**src/rtl/alu_sequencer.sv**
```systemverilog
// Multi-cycle sequencer for the 8-bit datapath: latches operands from a 4x8 register file,
// holds them on the shared ALU for ALU_LAT cycles, then retires result and flags.
module alu_sequencer #(
  parameter int unsigned ALU_LAT = 2
) (
  input  logic        clk,
  input  logic        rst,
  input  logic        instr_valid,
  output logic        instr_ready,
  input  logic [15:0] instr,
  output logic [7:0]  alu_a,
  output logic [7:0]  alu_b,
  output logic [2:0]  alu_op,
  input  logic [7:0]  alu_result,
  input  logic        alu_v,
  input  logic        alu_c,
  input  logic        alu_n,
  input  logic        alu_z,
  output logic        done,
  output logic [3:0]  flags,
  output logic [7:0]  last_result,
  input  logic [1:0]  dbg_sel,
  output logic [7:0]  dbg_data
);

  typedef enum logic [1:0] {StIdle, StExec, StWrite} state_e;

  localparam logic [3:0] LastCnt = 4'(ALU_LAT - 1);

  state_e     state_q, state_d;
  logic [3:0] cnt_q, cnt_d;
  logic [7:0] a_q, a_d;
  logic [7:0] b_q, b_d;
  logic [2:0] op_q, op_d;
  logic       wb_q, wb_d;
  logic [1:0] rd_q, rd_d;
  logic       done_q, done_d;
  logic [3:0] flags_q, flags_d;
  logic [7:0] last_q, last_d;
  logic [7:0] rf_q [4];
  logic [7:0] rf_d [4];

  // Reserved bit carries no meaning.
  logic unused_rsvd;
  assign unused_rsvd = instr[10];

  always_comb begin
    state_d = state_q;
    cnt_d   = cnt_q;
    a_d     = a_q;
    b_d     = b_q;
    op_d    = op_q;
    wb_d    = wb_q;
    rd_d    = rd_q;
    done_d  = 1'b0;
    flags_d = flags_q;
    last_d  = last_q;
    rf_d    = rf_q;
    unique case (state_q)
      StIdle: begin
        if (instr_valid) begin
          op_d    = instr[15:13];
          wb_d    = instr[11];
          rd_d    = instr[9:8];
          a_d     = rf_q[instr[9:8]];
          b_d     = instr[12] ? instr[7:0] : rf_q[instr[1:0]];
          cnt_d   = 4'd0;
          state_d = StExec;
        end
      end
      StExec: begin
        // done is registered so it is high exactly during the WRITE cycle.
        if (cnt_q == LastCnt) begin
          state_d = StWrite;
          done_d  = 1'b1;
        end else begin
          cnt_d = cnt_q + 4'd1;
        end
      end
      StWrite: begin
        flags_d = {alu_v, alu_c, alu_n, alu_z};
        last_d  = alu_result;
        if (wb_q) begin
          rf_d[rd_q] = alu_result;
        end
        state_d = StIdle;
      end
      default: state_d = StIdle;
    endcase
  end

  always_ff @(posedge clk) begin
    if (rst) begin
      state_q <= StIdle;
      cnt_q   <= 4'd0;
      a_q     <= 8'd0;
      b_q     <= 8'd0;
      op_q    <= 3'd0;
      wb_q    <= 1'b0;
      rd_q    <= 2'd0;
      done_q  <= 1'b0;
      flags_q <= 4'd0;
      last_q  <= 8'd0;
      rf_q    <= '{default: 8'd0};
    end else begin
      state_q <= state_d;
      cnt_q   <= cnt_d;
      a_q     <= a_d;
      b_q     <= b_d;
      op_q    <= op_d;
      wb_q    <= wb_d;
      rd_q    <= rd_d;
      done_q  <= done_d;
      flags_q <= flags_d;
      last_q  <= last_d;
      rf_q    <= rf_d;
    end
  end

  assign instr_ready = (state_q == StIdle);
  assign alu_a       = a_q;
  assign alu_b       = b_q;
  assign alu_op      = op_q;
  assign done        = done_q;
  assign flags       = flags_q;
  assign last_result = last_q;
  assign dbg_data    = rf_q[dbg_sel];

endmodule

```
**config.mk**
```make
export PLATFORM = asap7
export DESIGN_NAME = alu_sequencer
export DESIGN_NICKNAME = d
export VERILOG_FILES = /design/src/rtl/alu_sequencer.sv
export SDC_FILE = /design/constraint.sdc
export NUM_CORES = 1
export LEC_CHECK = 0
export ABC_AREA = 1
export ABC_CLOCK_PERIOD_IN_PS = 190
export BUFFER_PORTS_ARGS = -buffer_cell BUFx4_ASAP7_75t_R
export CAP_MARGIN = 20
export CELL_PAD_IN_SITES_DETAIL_PLACEMENT = 1
export CELL_PAD_IN_SITES_GLOBAL_PLACEMENT = 1
export CORE_ASPECT_RATIO = 1.4
export CORE_MARGIN = 2
export CORE_UTILIZATION = 42
export CORNER = TC
export CTS_BUF_LIST = BUFx4_ASAP7_75t_R BUFx8_ASAP7_75t_R
export CTS_CLUSTER_SIZE = 8
export DETAILED_ROUTE_END_ITERATION = 16
export PLACE_DENSITY = 0.91
export REMOVE_ABC_BUFFERS = 1
export SYNTH_ARGS = -nofsm -noshare
export SYNTH_HDL_FRONTEND = slang
export SYNTH_SLANG_ARGS = --single-unit
export TNS_END_PERCENT = 100
```
**constraint.sdc**
```tcl
# times in ps, capacitances in fF
create_clock -name clk -period 190 [get_ports clk]
set_input_delay 38 -clock clk [delete_from_list [all_inputs] [get_ports clk]]
set_output_delay 38 -clock clk [all_outputs]
set_load 1 [all_outputs]
```
==> results.sh, run 1 <==
export IMPL_outcome="complete, but fails checks"
export IMPL_violations="negative setup slack"
export IMPL_first_iter_violations=91
export IMPL_grt_use_m2=0.163
export IMPL_ios=74
export IMPL_wl_m4_um=183
export IMPL_gr_usage_m3=0.206
export IMPL_grt_ovfl_total=0
export IMPL_finalNetCount=751
export IMPL_endpoint_kind="primary output"
export IMPL_seq_area_um2=21.3
export IMPL_ant_nets=0
export IMPL_clk_pin_slew_ps=25
export IMPL_syn_to_final_growth_pct=41.3
export IMPL_yosysMostFrequentCell="AO21x1"
export IMPL_die_area_um2=271
export IMPL_fin_crit_ps=250
export IMPL_netSwitchingPower_mw=0.336
export IMPL_totalWireLength_um=2140
export IMPL_hold_class="in2reg"
export IMPL_synthTopCellsByArea="DFFHQNx1 (33%), AO21x1 (12%), AOI21x1 (12%)"
export IMPL_cp_arrival_ps=212
export IMPL_gp_congestion=0.571
export IMPL_placed_cells=750
export IMPL_syn_area_per_cell_um2=0.122
export IMPL_min_delay_start="instr[4]"
export IMPL_rr_startpoint="state_q[1]"
export IMPL_wirelength_m2_um=693
export IMPL_startpoint_type="register"
export IMPL_clock_tree_root_cell="BUFx4"
export IMPL_finalSetupViolations=101
export IMPL_hpwl_um=1350
export IMPL_rsz0062_at_grt="yes"
export IMPL_p_int_mw=0.788
export IMPL_p_seq_frac=0.430
export IMPL_die_w_um=14.5
export IMPL_top_usage_layer="M3"
export IMPL_drt_pre_antenna_iters=4
export IMPL_worstRegToRegCells=7
export IMPL_clk_latency_ps=63
export IMPL_port_buffer_count=72
export IMPL_cts_tree="built"
export IMPL_critPathRequiredTime_ps=152
export IMPL_yosysTopAreaCell="DFFHQNx1"
export IMPL_hold_violations=0
export IMPL_p_leak_nw=96.7
export IMPL_syn_cell_area_um2=64.8
export IMPL_fin_ws_ps=-59.8
export IMPL_combPwrFrac=0.282
export IMPL_rows=53
export IMPL_startpoint="rf_q[28]"
export IMPL_num_antenna_cells=0
export IMPL_drv_cap=0
export IMPL_swShare=0.298
export IMPL_skew_ps=3.55
export IMPL_drc_errors=0
export IMPL_multi_input_area_um2=38.5
export IMPL_cts_sinks=73
export IMPL_r2r_slack_ps=-39
export IMPL_viasPerCell=6.85
export IMPL_wire_per_inst_um=2.59
export IMPL_core_um2=149
export IMPL_relSlewSlack=0.764
export IMPL_ys_types=27
export IMPL_ys_flop_type="DFFHQNx1"
export IMPL_critPathKind="reg2out"
export IMPL_critPathMaxFanout=2
export IMPL_fill_cells=1087
export IMPL_p_per_area_nw_per_um2=12300
export IMPL_grt_pass1_vias=5583
export IMPL_drive_gt1_frac=0.463
export IMPL_clockBufferDepth=2
export IMPL_ir_worst_vdd_v=0.00409
export IMPL_r2r_end="rf_q[2]"
export IMPL_initial_utilization=0.435
export IMPL_worstHoldEndpoint="alu_b[4]"
export IMPL_worst_pin_slew_ps=75.4
export IMPL_grt_max_degree=26
export IMPL_period_share=1.31
export IMPL_cts_made_buffers=9
export IMPL_fmax_mhz=4000
export IMPL_ys_top_cells_by_count="AO21x1 (89), DFFHQNx1 (73), INVx1 (70)"
export IMPL_fin_cells=829
export IMPL_yosysWarningCount=1
export IMPL_post_dp_cell_area_um2=79.0
export IMPL_stdcell_area_um2=91.6
export IMPL_final_max_slew_viol_count=0
export IMPL_grt_pass1_wl_um=3050
export IMPL_cts_htree_levels=3
export IMPL_synth_seq_cells=73
export IMPL_vias=5682
export IMPL_holdPathStages=3
export IMPL_globalRoutem4Util=0.0250
export IMPL_p_clk_frac=0.288
export IMPL_synth_cells=533
export IMPL_grt_usage=0.0884
export IMPL_yosysSeqAreaShare=0.328
export IMPL_routed_wl_m3_um=1180
export IMPL_chipHeight_um=18.7
export IMPL_synthArstFlopShare=0
export IMPL_synth_top_cell_area_share=0.328
critical path: stages, from the launching register on:
cell and delay, ps:
DFFHQNx1 59, AO21x1 27, AO21x1 25, NAND2x1 17, BUFx4f 20
flip-flops by register name, indices dropped and copies added (netlist names), 3 cells and up:
| signal | cells |
|---|---|
| alu_b | 8 |
| alu_op | 3 |
| alu_a | 8 |
| last_result | 8 |
| rf_q | 32 |
| flags | 4 |
| cnt_q | 4 |
cell type report:
| type | count | area share |
|---|---|---|
| Clock buffer | 14 | 0.0180 |
| Clock inverter | 2 | 0.00143 |
| Inverter | 80 | 0.0422 |
| Multi-Input combinational cell | 342 | 0.421 |
| Sequential cell | 73 | 0.232 |
| Tap cell | 106 | 0.0338 |
| Timing Repair Buffer | 209 | 0.247 |
| Timing Repair inverter | 3 | 0.00430 |
power groups by stage:
stage          logic, mW  registers (mW)  clock network, mW
3_5_place_dp       0.249           0.502                  0
6_report           0.317           0.484              0.324
3_3_place_gp       0.244           0.502                  0
5_1_grt            0.328           0.484              0.339
2_1_floorplan      0.120           0.510                  0
4_1_cts            0.292           0.483              0.321
kinds of logic (layout without fill, tap and decap cells):
| family | Yosys count | in the layout | share of synthesized area |
|---|---|---|---|
| AOI/OAI and AO/OA | 235 | 235 | 0.372 |
| and+or+nand+nor | 106 | 107 | 0.178 |
| buffers and inverters | 119 | 308 | 0.121 |
| DFF | 73 | 73 | 0.328 |
placed cells by master (no fill, tap or decap), drive strengths merged:
| cell | instances |
|---|---|
| OAI21 | 30 |
| NAND3 | 20 |
| AND4 | 2 |
| AND3 | 1 |
| NOR3 | 1 |
| OA21 | 51 |
| NOR2 | 27 |
| BUF | 223 |
| OR4 | 16 |
| AOI21 | 64 |
| NAND2 | 24 |
| AOI211 | 1 |
| AND2 | 10 |
| INV | 85 |
| OR3 | 6 |
| DFFHQN | 73 |
| AO21 | 89 |
worst max-delay path by stage:
stage,endpoint
floorplan,rd_q[0]
global placement,dbg_data[1]
detailed placement,dbg_data[3]
CTS,dbg_data[5]
global route,dbg_data[4]
finish,dbg_data[4]
through the flow:
step | setup slack (ps) | power, mW | TNS (ps) | utilization | hold slack [ps]
6_report | -59.8 | 1.12 | -2690 | 0.614 | 1.04
5_1_grt | -68.4 | 1.15 | -3624 | 0.614 | -0.193
4_1_cts | -56.9 | 1.10 | -1927 | 0.587 | 0.578
3_5_place_dp | -27.6 | 0.752 | -1355 | 0.530 | 66.8
3_3_place_gp | -27.1 | 0.746 | -1110 | 0.530 | 65.7
2_1_floorplan | -115 | 0.630 | -5258 | - | 32.7
layer usage:
metal  vias up  share of wire
M3         355           0.55
M7           -              0
M1        2135              -
M2        3115           0.32
M4          75          0.085
M5           2          0.038
M6           0              0
timing repair:
action                                  4_1_cts  5_1_grt
hold buffers                                  0       10
setup buffers                                22       27
hold endpoints to repair                      0       10
cloned                                        6        1
resized for setup                           102       25
endpoints found under the setup margin      112      114
pin swaps                                    74       21
No activity file was read; power rests on OpenSTA's default activity.
==> run 2, diff against run 1 <==
--- a/config.mk
+++ b/config.mk
@@ -18,6 +18,7 @@
 export CTS_BUF_LIST = BUFx4_ASAP7_75t_R BUFx8_ASAP7_75t_R
 export CTS_CLUSTER_SIZE = 8
 export DETAILED_ROUTE_END_ITERATION = 16
+export HOLD_SLACK_MARGIN = 8.0
 export PLACE_DENSITY = 0.91
 export REMOVE_ABC_BUFFERS = 1
 export SYNTH_ARGS = -nofsm -noshare
==> results.sh, run 2 (synthesis results as in run 1) <==
export IMPL_ir_worst_vdd_v=0.00500
export IMPL_final_max_slew_viol_count=0
export IMPL_critPathRequiredTime_ps=152
export IMPL_port_buffer_count=72
export IMPL_hold_violations=0
export IMPL_violations="negative setup slack"
export IMPL_p_int_mw=0.791
export IMPL_drv_cap=0
export IMPL_period_share=1.31
export IMPL_outcome="complete, but fails checks"
export IMPL_largest_register="rf_q"
export IMPL_grt_max_degree=26
export IMPL_startpoint="rf_q[24]"
export IMPL_p_clk_frac=0.287
export IMPL_combPwrFrac=0.284
export IMPL_swShare=0.297
export IMPL_fin_crit_ps=248
export IMPL_cp_arrival_ps=210
export IMPL_clock_tree_root_cell="BUFx4"
export IMPL_largest_register_ffs=32
export IMPL_wirelength_m2_um=662
export IMPL_core_um2=149
export IMPL_rsz0062_at_grt="yes"
export IMPL_fill_cells=1085
export IMPL_cts_made_buffers=9
export IMPL_finalNetCount=753
export IMPL_p_total_mw=1.13
export IMPL_grt_pass1_wl_um=3120
export IMPL_finalSetupTns_ps=-2874
export IMPL_routed_wl_m3_um=1190
export IMPL_hold_class="in2reg"
export IMPL_initial_utilization=0.435
export IMPL_drt_pre_antenna_iters=4
export IMPL_endpoint_kind="primary output"
export IMPL_skew_ps=3.78
export IMPL_wire_per_inst_um=2.55
export IMPL_chipHeight_um=18.7
export IMPL_p_leak_nw=97.0
export IMPL_fin_cells=831
export IMPL_grt_ovfl_total=0
export IMPL_fin_worst_hold_slack_ps=11.2
export IMPL_critPathKind="reg2out"
export IMPL_cts_tree="built"
export IMPL_rr_startpoint="state_q[1]"
export IMPL_fin_ws_ps=-58.3
export IMPL_totalWireLength_um=2120
export IMPL_die_w_um=14.5
export IMPL_clk_latency_ps=64
export IMPL_min_delay_start="alu_result[5]"
export IMPL_ant_nets=0
export IMPL_clk_pin_slew_ps=25
export IMPL_netSwitchingPower_mw=0.335
export IMPL_placed_cells=750
export IMPL_grt_usage=0.0902
export IMPL_die_area_um2=271
export IMPL_ios=74
export IMPL_first_iter_violations=74
export IMPL_grt_pass1_vias=5628
export IMPL_cts_htree_levels=3
export IMPL_relSlewSlack=0.773
export IMPL_cts_sinks=73
export IMPL_stdcell_area_um2=91.8
export IMPL_fmax_mhz=4030
export IMPL_post_dp_cell_area_um2=79.0
export IMPL_p_per_area_nw_per_um2=12300
export IMPL_vias=5699
export IMPL_drc_errors=0
export IMPL_finalSetupViolations=102
export IMPL_final_cell_mix="BUFx3 (92), AO21x1 (89), DFFHQNx1 (73), AOI21x1 (64), INVx1 (62)"
export IMPL_clockBufferDepth=2
export IMPL_wl_m4_um=185
export IMPL_critPathMaxFanout=2
export IMPL_hpwl_um=1350
export IMPL_syn_to_final_growth_pct=41.6
export IMPL_worst_pin_slew_ps=72.7
export IMPL_final_common_cell="BUFx3"
export IMPL_rows=53
export IMPL_startpoint_type="register"
export IMPL_gp_congestion=0.571
export IMPL_p_seq_frac=0.430
export IMPL_drive_gt1_frac=0.465
export IMPL_num_antenna_cells=0
export IMPL_viasPerCell=6.86
export IMPL_routed_top_layer="M6"
## run 2: cell count changes in the layout (fill, tap and decap cells not counted)
cell	delta
BUFx2	+2
BUFx3	-2
AND2x2	-1
AND2x4	+1
BUFx4f	+1
BUFx6f	+1
NAND3x1	+1
NAND3x2	-1
NOR2x1	-1
NOR2x2	+1
## run 2: worst paths after layout
path                  to  slack, ps  cells after the start
max reg2reg      rd_q[1]        -41                      7
max          dbg_data[0]        -58                      4
min             rf_q[21]         11                      3
min reg2reg     alu_a[0]         66                      2
## run 2: routing by layer
metal  track usage  up-vias
M1               -     2140
M2           0.167     3113
M3           0.211      368
M4          0.0249       76
M5          0.0286        2
M6               0        0
M7        0.000843        -
## run 2: power groups by stage
stage	registers [mW]	clock network, mW	logic, mW
CTS	0.483	0.321	0.296
finish	0.483	0.323	0.319
global route	0.484	0.335	0.331
floorplan	0.510	0	0.120
detailed placement	0.502	0	0.249
global placement	0.502	0	0.244
## run 2: worst max-delay path: stages, from the launching register on
cell      delay, ps
DFFHQNx1         60
AO21x1           27
AO21x1           24
NAND2x1          14
BUFx4f           19
## run 2: area by class of cell
class	count	area, um^2	area share
Multi-Input combinational cell	342	38.5	0.419
Timing Repair Buffer	211	22.9	0.249
Sequential cell	73	21.3	0.232
Inverter	80	3.86	0.0421
Tap cell	106	3.09	0.0337
Clock buffer	14	1.65	0.0180
Timing Repair inverter	3	0.394	0.00429
Clock inverter	2	0.131	0.00143
## run 2: per-stage QoR
step / util / setup WS [ps]
floorplan: - / -115
global placement: 0.530 / -27.1
detailed placement: 0.530 / -27.6
CTS: 0.593 / -56.9
global route: 0.615 / -64.1
finish: 0.615 / -58.3
## run 2: timing repair
item | in CTS | in global routing
cloned | 6 | 1
hold buffers | 11 | 1
resized for setup | 102 | 30
endpoints found under the hold margin | 11 | 1
setup buffers | 22 | 28
setup endpoints to repair | 112 | 114
pin swaps | 74 | 22
==> run 3, diff against run 2 <==
--- a/config.mk
+++ b/config.mk
@@ -15,12 +15,13 @@
 export CORE_MARGIN = 2
 export CORE_UTILIZATION = 42
 export CORNER = TC
-export CTS_BUF_LIST = BUFx4_ASAP7_75t_R BUFx8_ASAP7_75t_R
+export CTS_BUF_LIST = BUFx4_ASAP7_75t_R
 export CTS_CLUSTER_SIZE = 8
 export DETAILED_ROUTE_END_ITERATION = 16
 export HOLD_SLACK_MARGIN = 8.0
 export PLACE_DENSITY = 0.91
 export REMOVE_ABC_BUFFERS = 1
+export SKIP_LAST_GASP = 1
 export SYNTH_ARGS = -nofsm -noshare
 export SYNTH_HDL_FRONTEND = slang
 export SYNTH_SLANG_ARGS = --single-unit
==> results.sh, run 3 (synthesis results as in run 1) <==
export IMPL_skew_ps=3.44
export IMPL_clk_pin_slew_ps=25
export IMPL_hold_class="in2reg"
export IMPL_fill_cells=1093
export IMPL_finalSetupViolations=104
export IMPL_grt_max_degree=26
export IMPL_core_um2=149
export IMPL_grt_pass1_wl_um=3070
export IMPL_viasPerCell=6.91
export IMPL_cts_htree_levels=3
export IMPL_cp_arrival_ps=215
export IMPL_finalNetCount=752
export IMPL_grt_pass1_vias=5574
export IMPL_endpoint_kind="primary output"
export IMPL_drv_cap=0
export IMPL_first_iter_violations=101
export IMPL_num_antenna_cells=0
export IMPL_final_cell_mix="BUFx3 (91), AO21x1 (89), DFFHQNx1 (73), INVx1 (65), AOI21x1 (64)"
export IMPL_p_per_area_nw_per_um2=11800
export IMPL_worst_pin_slew_ps=78.6
export IMPL_p_leak_nw=96.7
export IMPL_hpwl_um=1350
export IMPL_rows=53
export IMPL_die_w_um=14.5
export IMPL_fmax_mhz=3960
export IMPL_ios=74
export IMPL_critPathRequiredTime_ps=152
export IMPL_relSlewSlack=0.754
export IMPL_drc_errors=0
export IMPL_largest_register_ffs=32
export IMPL_chipHeight_um=18.7
export IMPL_fin_crit_ps=253
export IMPL_fin_ws_ps=-62.6
export IMPL_port_buffer_count=72
export IMPL_p_total_mw=1.08
export IMPL_clk_latency_ps=64
export IMPL_period_share=1.33
export IMPL_final_max_slew_viol_count=0
export IMPL_critPathKind="reg2out"
export IMPL_hold_violations=0
export IMPL_fin_util=0.614
export IMPL_drive_gt1_frac=0.461
export IMPL_fin_worst_hold_slack_ps=10.4
export IMPL_outcome="complete, but fails checks"
export IMPL_syn_to_final_growth_pct=41.3
export IMPL_ant_nets=0
export IMPL_drt_pre_antenna_iters=4
export IMPL_clockBufferDepth=2
export IMPL_final_common_cell="BUFx3"
export IMPL_finalSetupTns_ps=-2606
export IMPL_grt_ovfl_total=0
export IMPL_die_area_um2=271
export IMPL_clock_tree_root_cell="BUFx4"
export IMPL_initial_utilization=0.435
export IMPL_largest_register="rf_q"
export IMPL_r2r_slack_ps=-36
export IMPL_placed_cells=750
export IMPL_wire_per_inst_um=2.66
export IMPL_vias=5736
export IMPL_fin_cells=830
export IMPL_cts_tree="built"
export IMPL_grt_usage=0.0889
export IMPL_cts_made_buffers=9
export IMPL_totalWireLength_um=2210
export IMPL_gp_congestion=0.571
export IMPL_cts_sinks=73
export IMPL_ir_worst_vdd_v=0.00399
export IMPL_critPathMaxFanout=2
export IMPL_violations="negative setup slack"
export IMPL_startpoint_type="register"
export IMPL_rsz0062_at_grt="yes"
-- run 3: changes by cell type in the layout (fill, tap and decap cells not counted), sizes merged --
cell / change
BUF: -4
INV: +3
-- run 3: power breakdown --
group	internal, mW	total [mW]	switching, mW	leakage (nW)
sequential	0.473	0.483	0.00986	16.1
combinational	0.159	0.321	0.163	79.0
clock	0.111	0.280	0.169	1.59
-- run 3: cell type report --
cell class,instances,area (um^2),share of cell area
Inverter,80,3.82,0.0417
Clock inverter,5,0.306,0.00334
Sequential cell,73,21.3,0.232
Multi-Input combinational cell,342,38.6,0.422
Clock buffer,11,1.12,0.0123
Tap cell,106,3.09,0.0337
Timing Repair inverter,3,0.394,0.00430
Timing Repair Buffer,210,23.0,0.251
-- run 3: repair_timing --
item | CTS | global route
gates resized for setup | 99 | 23
hold buffers | 11 | 1
hold endpoints to repair | 11 | 1
endpoints found under the setup margin | 112 | 114
gates cloned | 6 | 1
setup buffers | 22 | 24
pin swaps | 70 | 25
-- run 3: final timing paths --
check                startpoint          end  cells after the start
setup / recovery        rf_q[3]  dbg_data[3]                      4
hold reg to reg        alu_a[1]     alu_a[1]                      2
hold / removal    alu_result[0]     rf_q[16]                      3
setup reg to reg     state_q[1]     alu_a[1]                      7
-- run 3: metrics by stage --
step | worst slack, ps | instance area, um^2
after floorplan | -115 | 60.7
after global placement | -27.1 | 79.0
after detailed placement | -27.6 | 79.0
after CTS | -56.4 | 87.9
after global routing | -70.5 | 91.6
final | -62.6 | 91.6
-- run 3: metal layers --
| metal | up-vias | GRT usage | wire, um |
|---|---|---|---|
| M5 | 0 | 0.0276 | 101 |
| M6 | 0 | 0 | 0 |
| M1 | 2137 | - | - |
| M3 | 363 | 0.210 | 1230 |
| M7 | - | 0 | 0 |
| M2 | 3156 | 0.167 | 696 |
| M4 | 80 | 0.0212 | 178 |
-- run 3: worst max-delay path: stages, from the launching register on --
cell      delay (ps)
DFFHQNx1          60
AO21x1            28
AO21x1            26
NAND2x1           15
BUFx4f            20
